<file path="config.mk">
export PLATFORM = ihp-sg13g2
export DESIGN_NAME = sync_fifo_stream_reader_flat
export DESIGN_NICKNAME = d
export VERILOG_FILES = /design/src/rtl/sync_fifo_stream_reader_if.sv /design/src/rtl/sync_fifo_stream_reader.sv /design/src/flat_wrapper.sv
export SDC_FILE = /design/constraint.sdc
export NUM_CORES = 1
export LEC_CHECK = 0
export BUFFER_PORTS_ARGS = -buffer_cell sg13g2_buf_2
export CAP_MARGIN = 10
export CORE_MARGIN = 20
export CORE_UTILIZATION = 31
export DETAILED_ROUTE_END_ITERATION = 8
export GPL_TIMING_DRIVEN = 0
export SYNTH_ARGS = -nofsm -noshare
export SYNTH_HDL_FRONTEND = slang
export SYNTH_SLANG_ARGS = --single-unit
export TNS_END_PERCENT = 20
</file>
<file path="constraint.sdc">
create_clock -name clk -period 2.5 [get_ports clk]
set_input_delay 0.5 -clock clk [delete_from_list [all_inputs] [get_ports clk]]
set_output_delay 0.5 -clock clk [all_outputs]
set_load 0.05 [all_outputs]
</file>
<file path="src/rtl/sync_fifo_stream_reader_if.sv">
// -----------------------------------------------------------------------------
// sync_fifo_stream_reader_if
//
// Bundles the two sides of the FIFO stream reader:
//   FIFO read port : fifo_empty (in), fifo_rd_en (out), fifo_rd_data (in)
//   Output stream  : m_valid (out), m_data (out), m_ready (in)
//   Status         : words_out (out), count of accepted output words
//
// Modports:
//   master - the reader itself (drives rd_en, the stream and the counter)
//   slave  - the environment (FIFO plus downstream consumer)
// -----------------------------------------------------------------------------
interface sync_fifo_stream_reader_if #(
    parameter int DW = 8,
    parameter int CW = 16
);
    logic          fifo_empty;
    logic          fifo_rd_en;
    logic [DW-1:0] fifo_rd_data;
    logic          m_valid;
    logic [DW-1:0] m_data;
    logic          m_ready;
    logic [CW-1:0] words_out;

    modport master (
        input  fifo_empty,
        input  fifo_rd_data,
        input  m_ready,
        output fifo_rd_en,
        output m_valid,
        output m_data,
        output words_out
    );

    modport slave (
        output fifo_empty,
        output fifo_rd_data,
        output m_ready,
        input  fifo_rd_en,
        input  m_valid,
        input  m_data,
        input  words_out
    );
endinterface

</file>
<file path="src/rtl/sync_fifo_stream_reader.sv">
// -----------------------------------------------------------------------------
// sync_fifo_stream_reader
//
// Pops words from a synchronous FIFO read port and presents them as a
// valid/ready stream. The FIFO returns data one cycle after rd_en, so a
// 2-entry skid buffer holds words that are already on their way while the
// consumer stalls. A read is only issued when a buffer slot is guaranteed,
// so no word is ever dropped or duplicated, and one word per cycle is
// sustained when the consumer is always ready.
//
// Ports:
//   clk   - single clock, rising edge
//   rstn  - asynchronous, active-low reset
//   bus   - sync_fifo_stream_reader_if.master
//             fifo_empty / fifo_rd_en / fifo_rd_data : FIFO read port
//             m_valid / m_data / m_ready             : output stream
//             words_out                              : accepted-word counter (wraps)
// -----------------------------------------------------------------------------
module sync_fifo_stream_reader #(
    parameter int DW = 8,
    parameter int CW = 16
) (
    input  logic                      clk,
    input  logic                      rstn,
    sync_fifo_stream_reader_if.master bus
);

    // Skid buffer and bookkeeping
    logic [DW-1:0] r_buf [2];
    logic          r_rd_ptr;
    logic          r_wr_ptr;
    logic [1:0]    r_occ;
    logic          r_valid;     // mirrors (r_occ != 0), kept as its own flop
    logic          r_inflight;  // FIFO data arrives this cycle
    logic [CW-1:0] r_words_out;

    logic          w_accept;
    logic          w_capture;
    logic          w_rd_en;
    logic [2:0]    w_pending;
    logic [1:0]    w_occ_nxt;

    always_comb begin
        // NOTE: every signal written here gets a value before any branch, so
        // no path can leave one unassigned and infer a latch.
        w_accept  = r_valid & bus.m_ready;
        w_capture = r_inflight;
        w_occ_nxt = r_occ;

        // Credit check: words already held plus the one in flight, minus the
        // one leaving this cycle, must leave a free slot for a new read.
        w_pending = {1'b0, r_occ} + {2'b00, r_inflight} - {2'b00, w_accept};
        // rstn gates the read so the FIFO is never popped while held in reset.
        w_rd_en   = rstn & ~bus.fifo_empty & (w_pending < 3'd2);

        if (w_capture && !w_accept) begin
            w_occ_nxt = r_occ + 2'd1;
        end else if (!w_capture && w_accept) begin
            w_occ_nxt = r_occ - 2'd1;
        end
    end

    // Control state: pointers, occupancy, in-flight flag, counter.
    always_ff @(posedge clk or negedge rstn) begin
        if (!rstn) begin
            r_rd_ptr    <= 1'b0;
            r_wr_ptr    <= 1'b0;
            r_occ       <= 2'd0;
            r_valid     <= 1'b0;
            r_inflight  <= 1'b0;
            r_words_out <= '0;
        end else begin
            // NOTE: state registers use non-blocking assignment so every flop
            // samples pre-edge values regardless of statement order.
            r_inflight <= w_rd_en;
            r_occ      <= w_occ_nxt;
            r_valid    <= (w_occ_nxt != 2'd0);
            if (w_capture) begin
                r_wr_ptr <= ~r_wr_ptr;
            end
            if (w_accept) begin
                r_rd_ptr    <= ~r_rd_ptr;
                r_words_out <= r_words_out + CW'(1);
            end
        end
    end

    // Buffer storage.
    always_ff @(posedge clk or negedge rstn) begin
        if (!rstn) begin
            // NOTE: this small storage array is reset on purpose: m_data is
            // read straight from it and must show 0 during and after reset.
            r_buf[0] <= '0;
            r_buf[1] <= '0;
        end else if (w_capture) begin
            r_buf[r_wr_ptr] <= bus.fifo_rd_data;
        end
    end

    assign bus.fifo_rd_en = w_rd_en;
    assign bus.m_valid    = r_valid;
    assign bus.m_data     = r_buf[r_rd_ptr];
    assign bus.words_out  = r_words_out;

endmodule
</file>
<file path="src/flat_wrapper.sv">
// flat-port wrapper written by rule: the top's interface ports become plain ports
module sync_fifo_stream_reader_flat 
#(
    parameter int DW = 8,
    parameter int CW = 16
)
  (clk, rstn, bus_fifo_empty, bus_fifo_rd_data, bus_m_ready, bus_fifo_rd_en, bus_m_valid, bus_m_data, bus_words_out);
  sync_fifo_stream_reader_if #(.DW(DW), .CW(CW)) bus_i ();
  input  logic clk;
  input  logic rstn;
  input wire logic [$bits(bus_i.fifo_empty)-1:0] bus_fifo_empty;
  input wire logic [$bits(bus_i.fifo_rd_data)-1:0] bus_fifo_rd_data;
  input wire logic [$bits(bus_i.m_ready)-1:0] bus_m_ready;
  output wire logic [$bits(bus_i.fifo_rd_en)-1:0] bus_fifo_rd_en;
  output wire logic [$bits(bus_i.m_valid)-1:0] bus_m_valid;
  output wire logic [$bits(bus_i.m_data)-1:0] bus_m_data;
  output wire logic [$bits(bus_i.words_out)-1:0] bus_words_out;
  assign bus_i.fifo_empty = bus_fifo_empty;
  assign bus_i.fifo_rd_data = bus_fifo_rd_data;
  assign bus_i.m_ready = bus_m_ready;
  assign bus_fifo_rd_en = bus_i.fifo_rd_en;
  assign bus_m_valid = bus_i.m_valid;
  assign bus_m_data = bus_i.m_data;
  assign bus_words_out = bus_i.words_out;
  sync_fifo_stream_reader #(.DW(DW), .CW(CW)) u_core (.clk(clk), .rstn(rstn), .bus(bus_i));
endmodule
</file>
==> flow_metrics.env, run 1 <==
export IMPL_timing_final_crit_share=0.888
export IMPL_r2r_cells=5
export IMPL_timing_final_max_slew_violations=0
export IMPL_antennaDiodeCount=0
export IMPL_placement_cell_area_um2=3390
export IMPL_drt_iter0_markers=56
export IMPL_hold_path_class="reg -> reg"
export IMPL_ff_latch_area_um2=1860
export IMPL_finalHoldViolCount=0
export IMPL_static_leakage_power_nw=376
export IMPL_dp_cells=168
export IMPL_clkSlewWorstSetupHoldPaths_ns=0.04
export IMPL_routed_wirelength_mm=4.98
export IMPL_coreArea_um2=9250
export IMPL_boundaryPins=38
export IMPL_synthesis_stage_register_bit_count=38
export IMPL_max_vdd_ir_drop_mv=6.44
export IMPL_number_of_maximum_capacitance_violations=0
export IMPL_r2r_setup_slack_ns=1.37
export IMPL_drive_gt1_frac=0.285
export IMPL_tritoncts_num_buffers=9
export IMPL_routabilityCongestion=0.508
export IMPL_ctsHtreeMaxLevel=3
export IMPL_synth_ff_type="sg13g2_dfrbpq_1"
export IMPL_yosys_top_cells_count="sg13g2_dfrbpq_1 (38), sg13g2_mux2_1 (24), sg13g2_xnor2_1 (14)"
export IMPL_grt_pass1_vias=1203
export IMPL_antenna_found_initial=0
export IMPL_critical_path_max_fanout=8
export IMPL_vias=1058
export IMPL_globalRouteTotalUtil=0.0373
export IMPL_synth_top_cell_by_area="sg13g2_dfrbpq_1"
export IMPL_synthTopCellsByArea="sg13g2_dfrbpq_1 (62%), sg13g2_mux2_1 (15%), sg13g2_xnor2_1 (6.8%)"
export IMPL_area_taken_by_multi_input_logic_gates_um2=1090
export IMPL_synth_cell_types=22
export IMPL_initial_core_util=0.323
export IMPL_grt_overflow_total=0
export IMPL_status="completed"
export IMPL_yosysWarnings=1
export IMPL_power_per_cell_area_nw_per_um2=617
export IMPL_grt_max_degree=9
export IMPL_areaGrowthSynthToFinish_pct=18.2
export IMPL_synth_area_per_cell_um2=24.5
export IMPL_clock_root_buffer="sg13g2_buf_4"
export IMPL_critPathArrivalTime_ns=1.72
export IMPL_dieArea_um2=19100
export IMPL_postSynthCellCount=122
export IMPL_finalInstanceArea_um2=3530
export IMPL_portBuffers=37
export IMPL_fill_cells=576
export IMPL_r2r_start="u_core.bus.m_valid"
export IMPL_drt_vias_per_instance=5.91
export IMPL_drt_pass1_iterations=4
export IMPL_fp_dieH_um=138
export IMPL_tightest_slew_ns=0.354
export IMPL_drc_errors_left=0
export IMPL_tritoncts="done"
export IMPL_synth_sequential_area_ratio=0.623
export IMPL_cts_resized=0
export IMPL_worst_setup_path_type="in -> out"
export IMPL_rsz0062_at_grt="false"
export IMPL_startpoint="rstn"
export IMPL_finish_net_count=191
export IMPL_estimated_wirelength_of_the_detail_placed_design_mm=3.79
export IMPL_period_needed_ns=2.22
export IMPL_post_synth_instance_area_um2=2990
export IMPL_grt_first_pass_wirelength_mm=7.65
export IMPL_synth_most_common_cell="sg13g2_dfrbpq_1"
export IMPL_crit_path_end_kind="output pin"
export IMPL_worstSetupStartpointType="input pin"
export IMPL_skew_ns=0.00493
export IMPL_number_of_max_fanout_violations_in_the_final_report=0
export IMPL_final_antenna_net_count=0
export IMPL_cts_hold_buffers=0
export IMPL_layout_cells_non_filler=179
export IMPL_floorplan_die_width_um=138
export IMPL_clk_insertion_delay_late_ns=0.23
export IMPL_regToRegEndpoint="u_core.bus.words_out[15]"
export IMPL_clock_tree_buf_depth=2
export IMPL_postCtsSetupRepairBufs=0
export IMPL_timing_slew_headroom=0.859
export IMPL_synth_top_cell_area_share=0.623
export IMPL_crit_required_ns=2.00
export IMPL_syn_nets=134
export IMPL_setup_tns_final_ns=0
export IMPL_setup_viol=0
export IMPL_nWellTaps=0
export IMPL_detail_route_wl_per_cell_um=27.8
export IMPL_core_rowCount=25
export IMPL_max_clock_freq_ghz=0.450
export IMPL_numClockSinks=38
export IMPL_critical_path_endpoint="bus_fifo_rd_en"
per-stage QoR:
step / hold slack (ns) / setup slack (ns) / power (mW) / utilization
final: 0.282 / 0.279 / 2.18 / 0.381
after global routing: 0.301 / 0.166 / 2.27 / 0.381
after CTS: 0.284 / 0.261 / 2.21 / 0.381
after detailed placement: 0.273 / 0.268 / 1.93 / 0.366
after global placement: 0.270 / 0.515 / 1.91 / 0.359
after floorplan: 0.266 / 0.678 / 1.73 / -
power by group:
| part | total (mW) | internal (mW) | switching, mW |
|---|---|---|---|
| logic | 0.692 | 0.288 | 0.404 |
| registers | 1.22 | 1.12 | 0.0971 |
| clock network | 0.269 | 0.134 | 0.135 |
| total | 2.18 | 1.54 | 0.635 |
worst max-delay path, stage by stage:
cell	delay [ns]
sg13g2_buf_2	0.05
sg13g2_buf_1	0.14
sg13g2_buf_1	0.27
sg13g2_buf_1	0.26
sg13g2_nor2b_1	0.15
sg13g2_o21ai_1	0.06
sg13g2_a221oi_1	0.10
sg13g2_buf_2	0.19
placed cells by master, fill, tap and decap left out:
master	Yosys	layout
sg13g2_and2_1	1	1
sg13g2_buf_1	2	11
sg13g2_buf_2	1	38
sg13g2_nand4_1	7	7
sg13g2_nand2_2	1	1
sg13g2_o21ai_1	1	1
sg13g2_buf_4	0	9
sg13g2_a21o_1	3	3
sg13g2_or2_1	3	3
sg13g2_nor3_2	1	1
sg13g2_mux2_1	24	24
sg13g2_nor2_1	1	1
sg13g2_dfrbpq_1	38	38
sg13g2_a221oi_1	1	1
sg13g2_inv_1	2	4
sg13g2_nand3_1	7	7
sg13g2_xnor2_1	14	14
sg13g2_nand2_1	4	4
sg13g2_nor4_2	1	1
sg13g2_nor2b_1	2	2
sg13g2_nor2_2	1	1
sg13g2_xor2_1	6	6
sg13g2_or3_1	1	1
per-layer routing:
layer,track usage,wire length [um]
Metal2,0.0924,2730
Metal3,0.0605,2250
Metal4,0,0
Metal5,0,0
area by class of cell:
| class | count | area share |
|---|---|---|
| Sequential cell | 38 | 0.528 |
| Buffer | 3 | 0.00668 |
| Inverter | 2 | 0.00308 |
| Multi-Input combinational cell | 79 | 0.309 |
| Clock inverter | 2 | 0.00308 |
| Clock buffer | 9 | 0.0370 |
| Timing Repair Buffer | 46 | 0.114 |
registers in the layout (all words and copies together), names as in the netlist:
name and flops:
u_core.r_occ 2, u_core.r_buf 16, u_core.r_inflight 1, u_core.bus.words_out 16, u_core.r_rd_ptr 1, u_core.bus.m_valid 1, u_core.r_wr_ptr 1
how the worst min path moves through the flow:
stage,startpoint,end,slack [ns],depth (start not counted)
global route,u_core.bus.words_out[15],u_core.bus.words_out[15],0.30,1
global placement,u_core.bus.words_out[15],u_core.bus.words_out[15],0.27,1
floorplan,u_core.r_wr_ptr,u_core.r_wr_ptr,0.27,1
CTS,u_core.bus.words_out[15],u_core.bus.words_out[15],0.28,1
detailed placement,u_core.bus.words_out[15],u_core.bus.words_out[15],0.27,1
finish,u_core.bus.words_out[15],u_core.bus.words_out[15],0.28,1
logic make-up (layout without fill, tap and decap cells):
family                 count (synthesis)  count (layout)  share of synthesized area
AND/OR/NAND/NOR                       30              30                      0.101
AO/OA/AOI/OAI                          5               5                     0.0207
XOR/XNOR                              20              20                     0.0972
multiplexers                          24              24                      0.146
flip-flops                            38              38                      0.623
buffers and inverters                  5              62                     0.0115
Power figures use the tool's default switching activity.
==> run 2, diff against run 1 <==
- BUFFER_PORTS_ARGS: -buffer_cell sg13g2_buf_2 -> -buffer_cell sg13g2_buf_1
==> flow_metrics.env, run 2 (synthesis gave the netlist of run 1 again) <==
export IMPL_grt_overflow_total=0
export IMPL_routabilityCongestion=0.507
export IMPL_areaGrowthSynthToFinish_pct=15.7
export IMPL_antennaDiodeCount=0
export IMPL_postCtsSetupRepairBufs=0
export IMPL_worstSetupStartpointType="input pin"
export IMPL_nWellTaps=0
export IMPL_setup_viol=0
export IMPL_hold_path_class="reg -> reg"
export IMPL_skew_ns=0.00193
export IMPL_dieArea_um2=19100
export IMPL_detail_route_wl_per_cell_um=27.9
export IMPL_initial_core_util=0.323
export IMPL_tritoncts="done"
export IMPL_startpoint="bus_m_ready"
export IMPL_fp_dieH_um=138
export IMPL_vias=1049
export IMPL_drive_gt1_frac=0.0787
export IMPL_crit_required_ns=2.00
export IMPL_r2r_cells=5
export IMPL_worst_setup_path_type="in -> out"
export IMPL_cpMaxStageDelayCell="sg13g2_buf_1"
export IMPL_numClockSinks=38
export IMPL_cts_hold_buffers=0
export IMPL_power_per_cell_area_nw_per_um2=620
export IMPL_clock_root_buffer="sg13g2_buf_4"
export IMPL_cts_resized=0
export IMPL_critical_path_max_fanout=8
export IMPL_timing_final_max_slew_violations=0
export IMPL_drt_vias_per_instance=5.89
export IMPL_routed_wirelength_mm=4.97
export IMPL_tightest_slew_ns=0.353
export IMPL_mostFrequentLayoutCell="sg13g2_buf_1"
export IMPL_critPathArrivalTime_ns=1.40
export IMPL_clock_tree_buf_depth=2
export IMPL_clkSlewWorstSetupHoldPaths_ns=0.04
export IMPL_status="completed"
export IMPL_period_needed_ns=1.90
export IMPL_finish_net_count=190
export IMPL_max_clock_freq_ghz=0.527
export IMPL_number_of_max_fanout_violations_in_the_final_report=0
export IMPL_final_antenna_net_count=0
export IMPL_worst_path_dominant_cell_family="buffers and inverters"
export IMPL_static_leakage_power_nw=375
export IMPL_number_of_maximum_capacitance_violations=0
export IMPL_drc_errors_left=0
export IMPL_route_metal4_wl_um=1
export IMPL_boundaryPins=38
export IMPL_grt_max_degree=9
export IMPL_dp_slack_ns=0.589
export IMPL_core_rowCount=25
export IMPL_globalRouteTotalUtil=0.0383
export IMPL_portBuffers=37
export IMPL_floorplan_die_width_um=138
export IMPL_metal2Wirelength_mm=2.72
export IMPL_clk_insertion_delay_late_ns=0.22
export IMPL_critical_path_most_common_cell="sg13g2_buf_1"
export IMPL_grt_pass1_vias=1183
export IMPL_setup_tns_final_ns=0
export IMPL_tritoncts_num_buffers=9
export IMPL_crit_buf_inv=3
export IMPL_r2r_start="u_core.bus.m_valid"
export IMPL_wl_metal3_mm=2.24
export IMPL_timing_slew_headroom=0.859
export IMPL_max_vdd_ir_drop_mv=6.33
export IMPL_finalHoldViolCount=0
export IMPL_crit_path_end_kind="output pin"
export IMPL_layout_common_cells="sg13g2_buf_1 (47), sg13g2_dfrbpq_1 (38), sg13g2_mux2_1 (24), sg13g2_xnor2_1 (14), sg13g2_buf_4 (9)"
export IMPL_critical_path_endpoint="bus_fifo_rd_en"
export IMPL_drt_iter0_markers=11
export IMPL_coreArea_um2=9250
export IMPL_grt_first_pass_wirelength_mm=7.88
export IMPL_timing_final_crit_share=0.759
export IMPL_crit_cells=6
export IMPL_drt_pass1_iterations=4
export IMPL_timing_critical_path_cells="buf_1 > nand2_2 > buf_1 > or2_1 > a221oi_1 > buf_1"
export IMPL_timing_critical_path_slowest_cell_delay_ns=0.24
export IMPL_estimated_wirelength_of_the_detail_placed_design_mm=3.84
export IMPL_regToRegEndpoint="u_core.bus.words_out[15]"
export IMPL_setup_slack_ns=0.602
export IMPL_antenna_found_initial=0
export IMPL_r2r_setup_slack_ns=1.36
export IMPL_ctsHtreeMaxLevel=3
export IMPL_rsz0062_at_grt="false"
==> run 2: cell count changes in the layout (fill, tap and decap cells not counted), sizes merged <==
cell  before  now
buf       58   57
==> run 2: worst min-delay path by stage <==
| stage | cells after the start | slack [ns] | end | from |
|---|---|---|---|---|
| after floorplan | 1 | 0.27 | u_core.r_wr_ptr | u_core.r_wr_ptr |
| after global placement | 1 | 0.27 | u_core.bus.words_out[15] | u_core.bus.words_out[15] |
| after detailed placement | 1 | 0.27 | u_core.bus.words_out[15] | u_core.bus.words_out[15] |
| after CTS | 1 | 0.29 | u_core.bus.words_out[15] | u_core.bus.words_out[15] |
| after global routing | 1 | 0.31 | u_core.bus.words_out[15] | u_core.bus.words_out[15] |
| final | 1 | 0.29 | u_core.bus.words_out[15] | u_core.bus.words_out[15] |
==> run 2: layout make-up <==
class                   count  area, um2
inverters                   2       10.9
multi-input cells          79       1090
fillers                   596       5800
clock inverters             2       10.9
flip-flops and latches     38       1860
plain buffers               3       23.6
repair buffers             45        327
clock buffers               9        131
==> run 2: where the power goes <==
group	switching, mW	internal, mW
registers	0.0969	1.12
logic	0.403	0.254
clock network	0.135	0.134
==> run 2: metrics by stage <==
step	std cells	util	hold WS, ns	total power, mW	cell area [um2]
2_1_floorplan	122	-	0.266	1.73	2990
3_3_place_gp	159	0.352	0.268	1.88	3260
3_5_place_dp	167	0.358	0.275	1.90	3310
4_1_cts	178	0.373	0.290	2.17	3450
5_1_grt	178	0.373	0.311	2.24	3450
6_report	178	0.373	0.285	2.14	3450
==> run 2: per-layer routing <==
metal	part of all wire	GRT usage
Metal2	0.55	0.0987
Metal3	0.45	0.0594
Metal4	0.00020	0
Metal5	0	0
==> run 3, diff against run 2 <==
- clock period: 2.5 -> 1.52 ns (I/O delays scaled with it)
==> flow_metrics.env, run 3 (synthesis gave the netlist of run 1 again) <==
export IMPL_worst_setup_path_type="reg -> out"
export IMPL_layout_cells_non_filler=183
export IMPL_drc_errors_left=0
export IMPL_detail_route_wl_per_cell_um=27.5
export IMPL_tritoncts_num_buffers=9
export IMPL_period_needed_ns=1.42
export IMPL_hold_path_class="in -> reg"
export IMPL_dp_cells=167
export IMPL_finish_net_count=190
export IMPL_portBuffers=37
export IMPL_status="completed"
export IMPL_dp_slack_ns=-0.0244
export IMPL_mostFrequentLayoutCell="sg13g2_buf_1"
export IMPL_grt_overflow_total=0
export IMPL_drt_iter0_markers=62
export IMPL_tightest_slew_ns=0.343
export IMPL_globalRouteTotalUtil=0.0391
export IMPL_rsz0062_at_grt="false"
export IMPL_number_of_max_fanout_violations_in_the_final_report=0
export IMPL_drt_vias_per_instance=5.73
export IMPL_boundaryPins=38
export IMPL_cts_hold_buffers=0
export IMPL_grt_max_degree=9
export IMPL_grt_pass1_vias=1188
export IMPL_setup_viol=0
export IMPL_clk_insertion_delay_late_ns=0.23
export IMPL_max_clock_freq_ghz=0.704
export IMPL_finalHoldWorstSlack_ns=0.275
export IMPL_areaGrowthSynthToFinish_pct=17.4
export IMPL_drive_gt1_frac=0.104
export IMPL_cpMaxStageDelayCell="sg13g2_dfrbpq_2"
export IMPL_timing_final_crit_share=0.934
export IMPL_regToRegEndpoint="u_core.bus.words_out[15]"
export IMPL_crit_required_ns=1.22
export IMPL_clock_root_buffer="sg13g2_buf_4"
export IMPL_nWellTaps=0
export IMPL_fp_dieH_um=138
export IMPL_crit_buf_inv=2
export IMPL_routabilityCongestion=0.512
export IMPL_timing_critical_path_cells="nand2_2 > buf_2 > or2_1 > a221oi_1 > buf_4"
export IMPL_clkSlewWorstSetupHoldPaths_ns=0.04
export IMPL_worst_path_dominant_cell_family="buffers and inverters"
export IMPL_core_rowCount=25
export IMPL_critPathArrivalTime_ns=1.12
export IMPL_critical_path_endpoint="bus_fifo_rd_en"
export IMPL_r2r_cells=4
export IMPL_worstSetupStartpointType="register"
export IMPL_drt_pass1_iterations=4
export IMPL_floorplan_die_width_um=138
export IMPL_startpoint="u_core.bus.m_valid"
export IMPL_vias=1048
export IMPL_final_antenna_net_count=0
export IMPL_timing_critical_path_slowest_cell_delay_ns=0.21
export IMPL_estimated_wirelength_of_the_detail_placed_design_mm=3.81
export IMPL_coreArea_um2=9250
export IMPL_timing_final_max_slew_violations=0
export IMPL_setup_slack_ns=0.0998
export IMPL_numClockSinks=38
export IMPL_r2r_start="u_core.bus.words_out[0]"
export IMPL_static_leakage_power_nw=374
export IMPL_antennaDiodeCount=0
export IMPL_finalHoldViolCount=0
export IMPL_critical_path_max_fanout=8
export IMPL_skew_ns=0.00572
export IMPL_power_per_cell_area_nw_per_um2=1020
export IMPL_r2r_setup_slack_ns=0.41
export IMPL_metal2Wirelength_mm=2.65
export IMPL_route_metal4_wl_um=42
export IMPL_timing_slew_headroom=0.863
export IMPL_finish_utilization=0.379
export IMPL_setup_tns_final_ns=0
export IMPL_max_vdd_ir_drop_mv=6.79
export IMPL_placement_cell_area_um2=3310
export IMPL_finalInstanceArea_um2=3510
export IMPL_wl_metal3_mm=2.35
export IMPL_design_power_total_mw=3.57
export IMPL_clock_tree_buf_depth=2
export IMPL_crit_cells=5
export IMPL_tritoncts="done"
export IMPL_crit_path_end_kind="output pin"
export IMPL_grt_first_pass_wirelength_mm=7.95
export IMPL_layout_common_cells="sg13g2_buf_1 (48), sg13g2_dfrbpq_1 (37), sg13g2_mux2_1 (24), sg13g2_xnor2_1 (14), sg13g2_buf_4 (10)"
export IMPL_number_of_maximum_capacitance_violations=0
export IMPL_antenna_found_initial=0
export IMPL_ctsHtreeMaxLevel=3
export IMPL_postCtsSetupRepairBufs=0
export IMPL_routed_wirelength_mm=5.04
export IMPL_initial_core_util=0.323
export IMPL_dieArea_um2=19100
run 3: changes by cell type in the layout (fill, tap and decap cells not counted), sizes merged:
cell and change:
buf +5
run 3: per-layer routing:
layer,vias to the layer above,share of wire,GRT usage
Metal2,459,0.53,0.0973
Metal3,14,0.47,0.0635
Metal1,575,-,-
Metal4,0,0.0083,0
Metal5,-,0,0
run 3: area by class of cell:
type	instances	area (um2)
fill	585	5750
sequential	38	1860
multi-input combinational	79	1090
inverter	2	10.9
clock inverter	2	10.9
timing repair buffer	45	339
buffer	3	23.6
clock buffer	14	167
run 3: worst min-delay path by stage:
stage | start | endpoint | cells past startpoint
after floorplan | u_core.r_wr_ptr | u_core.r_wr_ptr | 1
after global placement | u_core.bus.words_out[15] | u_core.bus.words_out[15] | 1
after detailed placement | u_core.bus.words_out[15] | u_core.bus.words_out[15] | 1
after CTS | bus_fifo_empty | u_core.r_inflight | 4
after global routing | bus_fifo_empty | u_core.r_inflight | 4
final | bus_fifo_rd_data[4] | u_core.r_buf[4] | 2
run 3: repair_timing:
item                                    4_1_cts  5_1_grt
endpoints found under the setup margin        1        7
pin swaps                                     0        0
gates cloned                                  0        0
gates resized for setup                       1        4
run 3: where the power goes:
part | switching (mW) | internal (mW)
clock | 0.233 | 0.258
sequential | 0.156 | 1.84
combinational | 0.656 | 0.424
total | 1.05 | 2.52
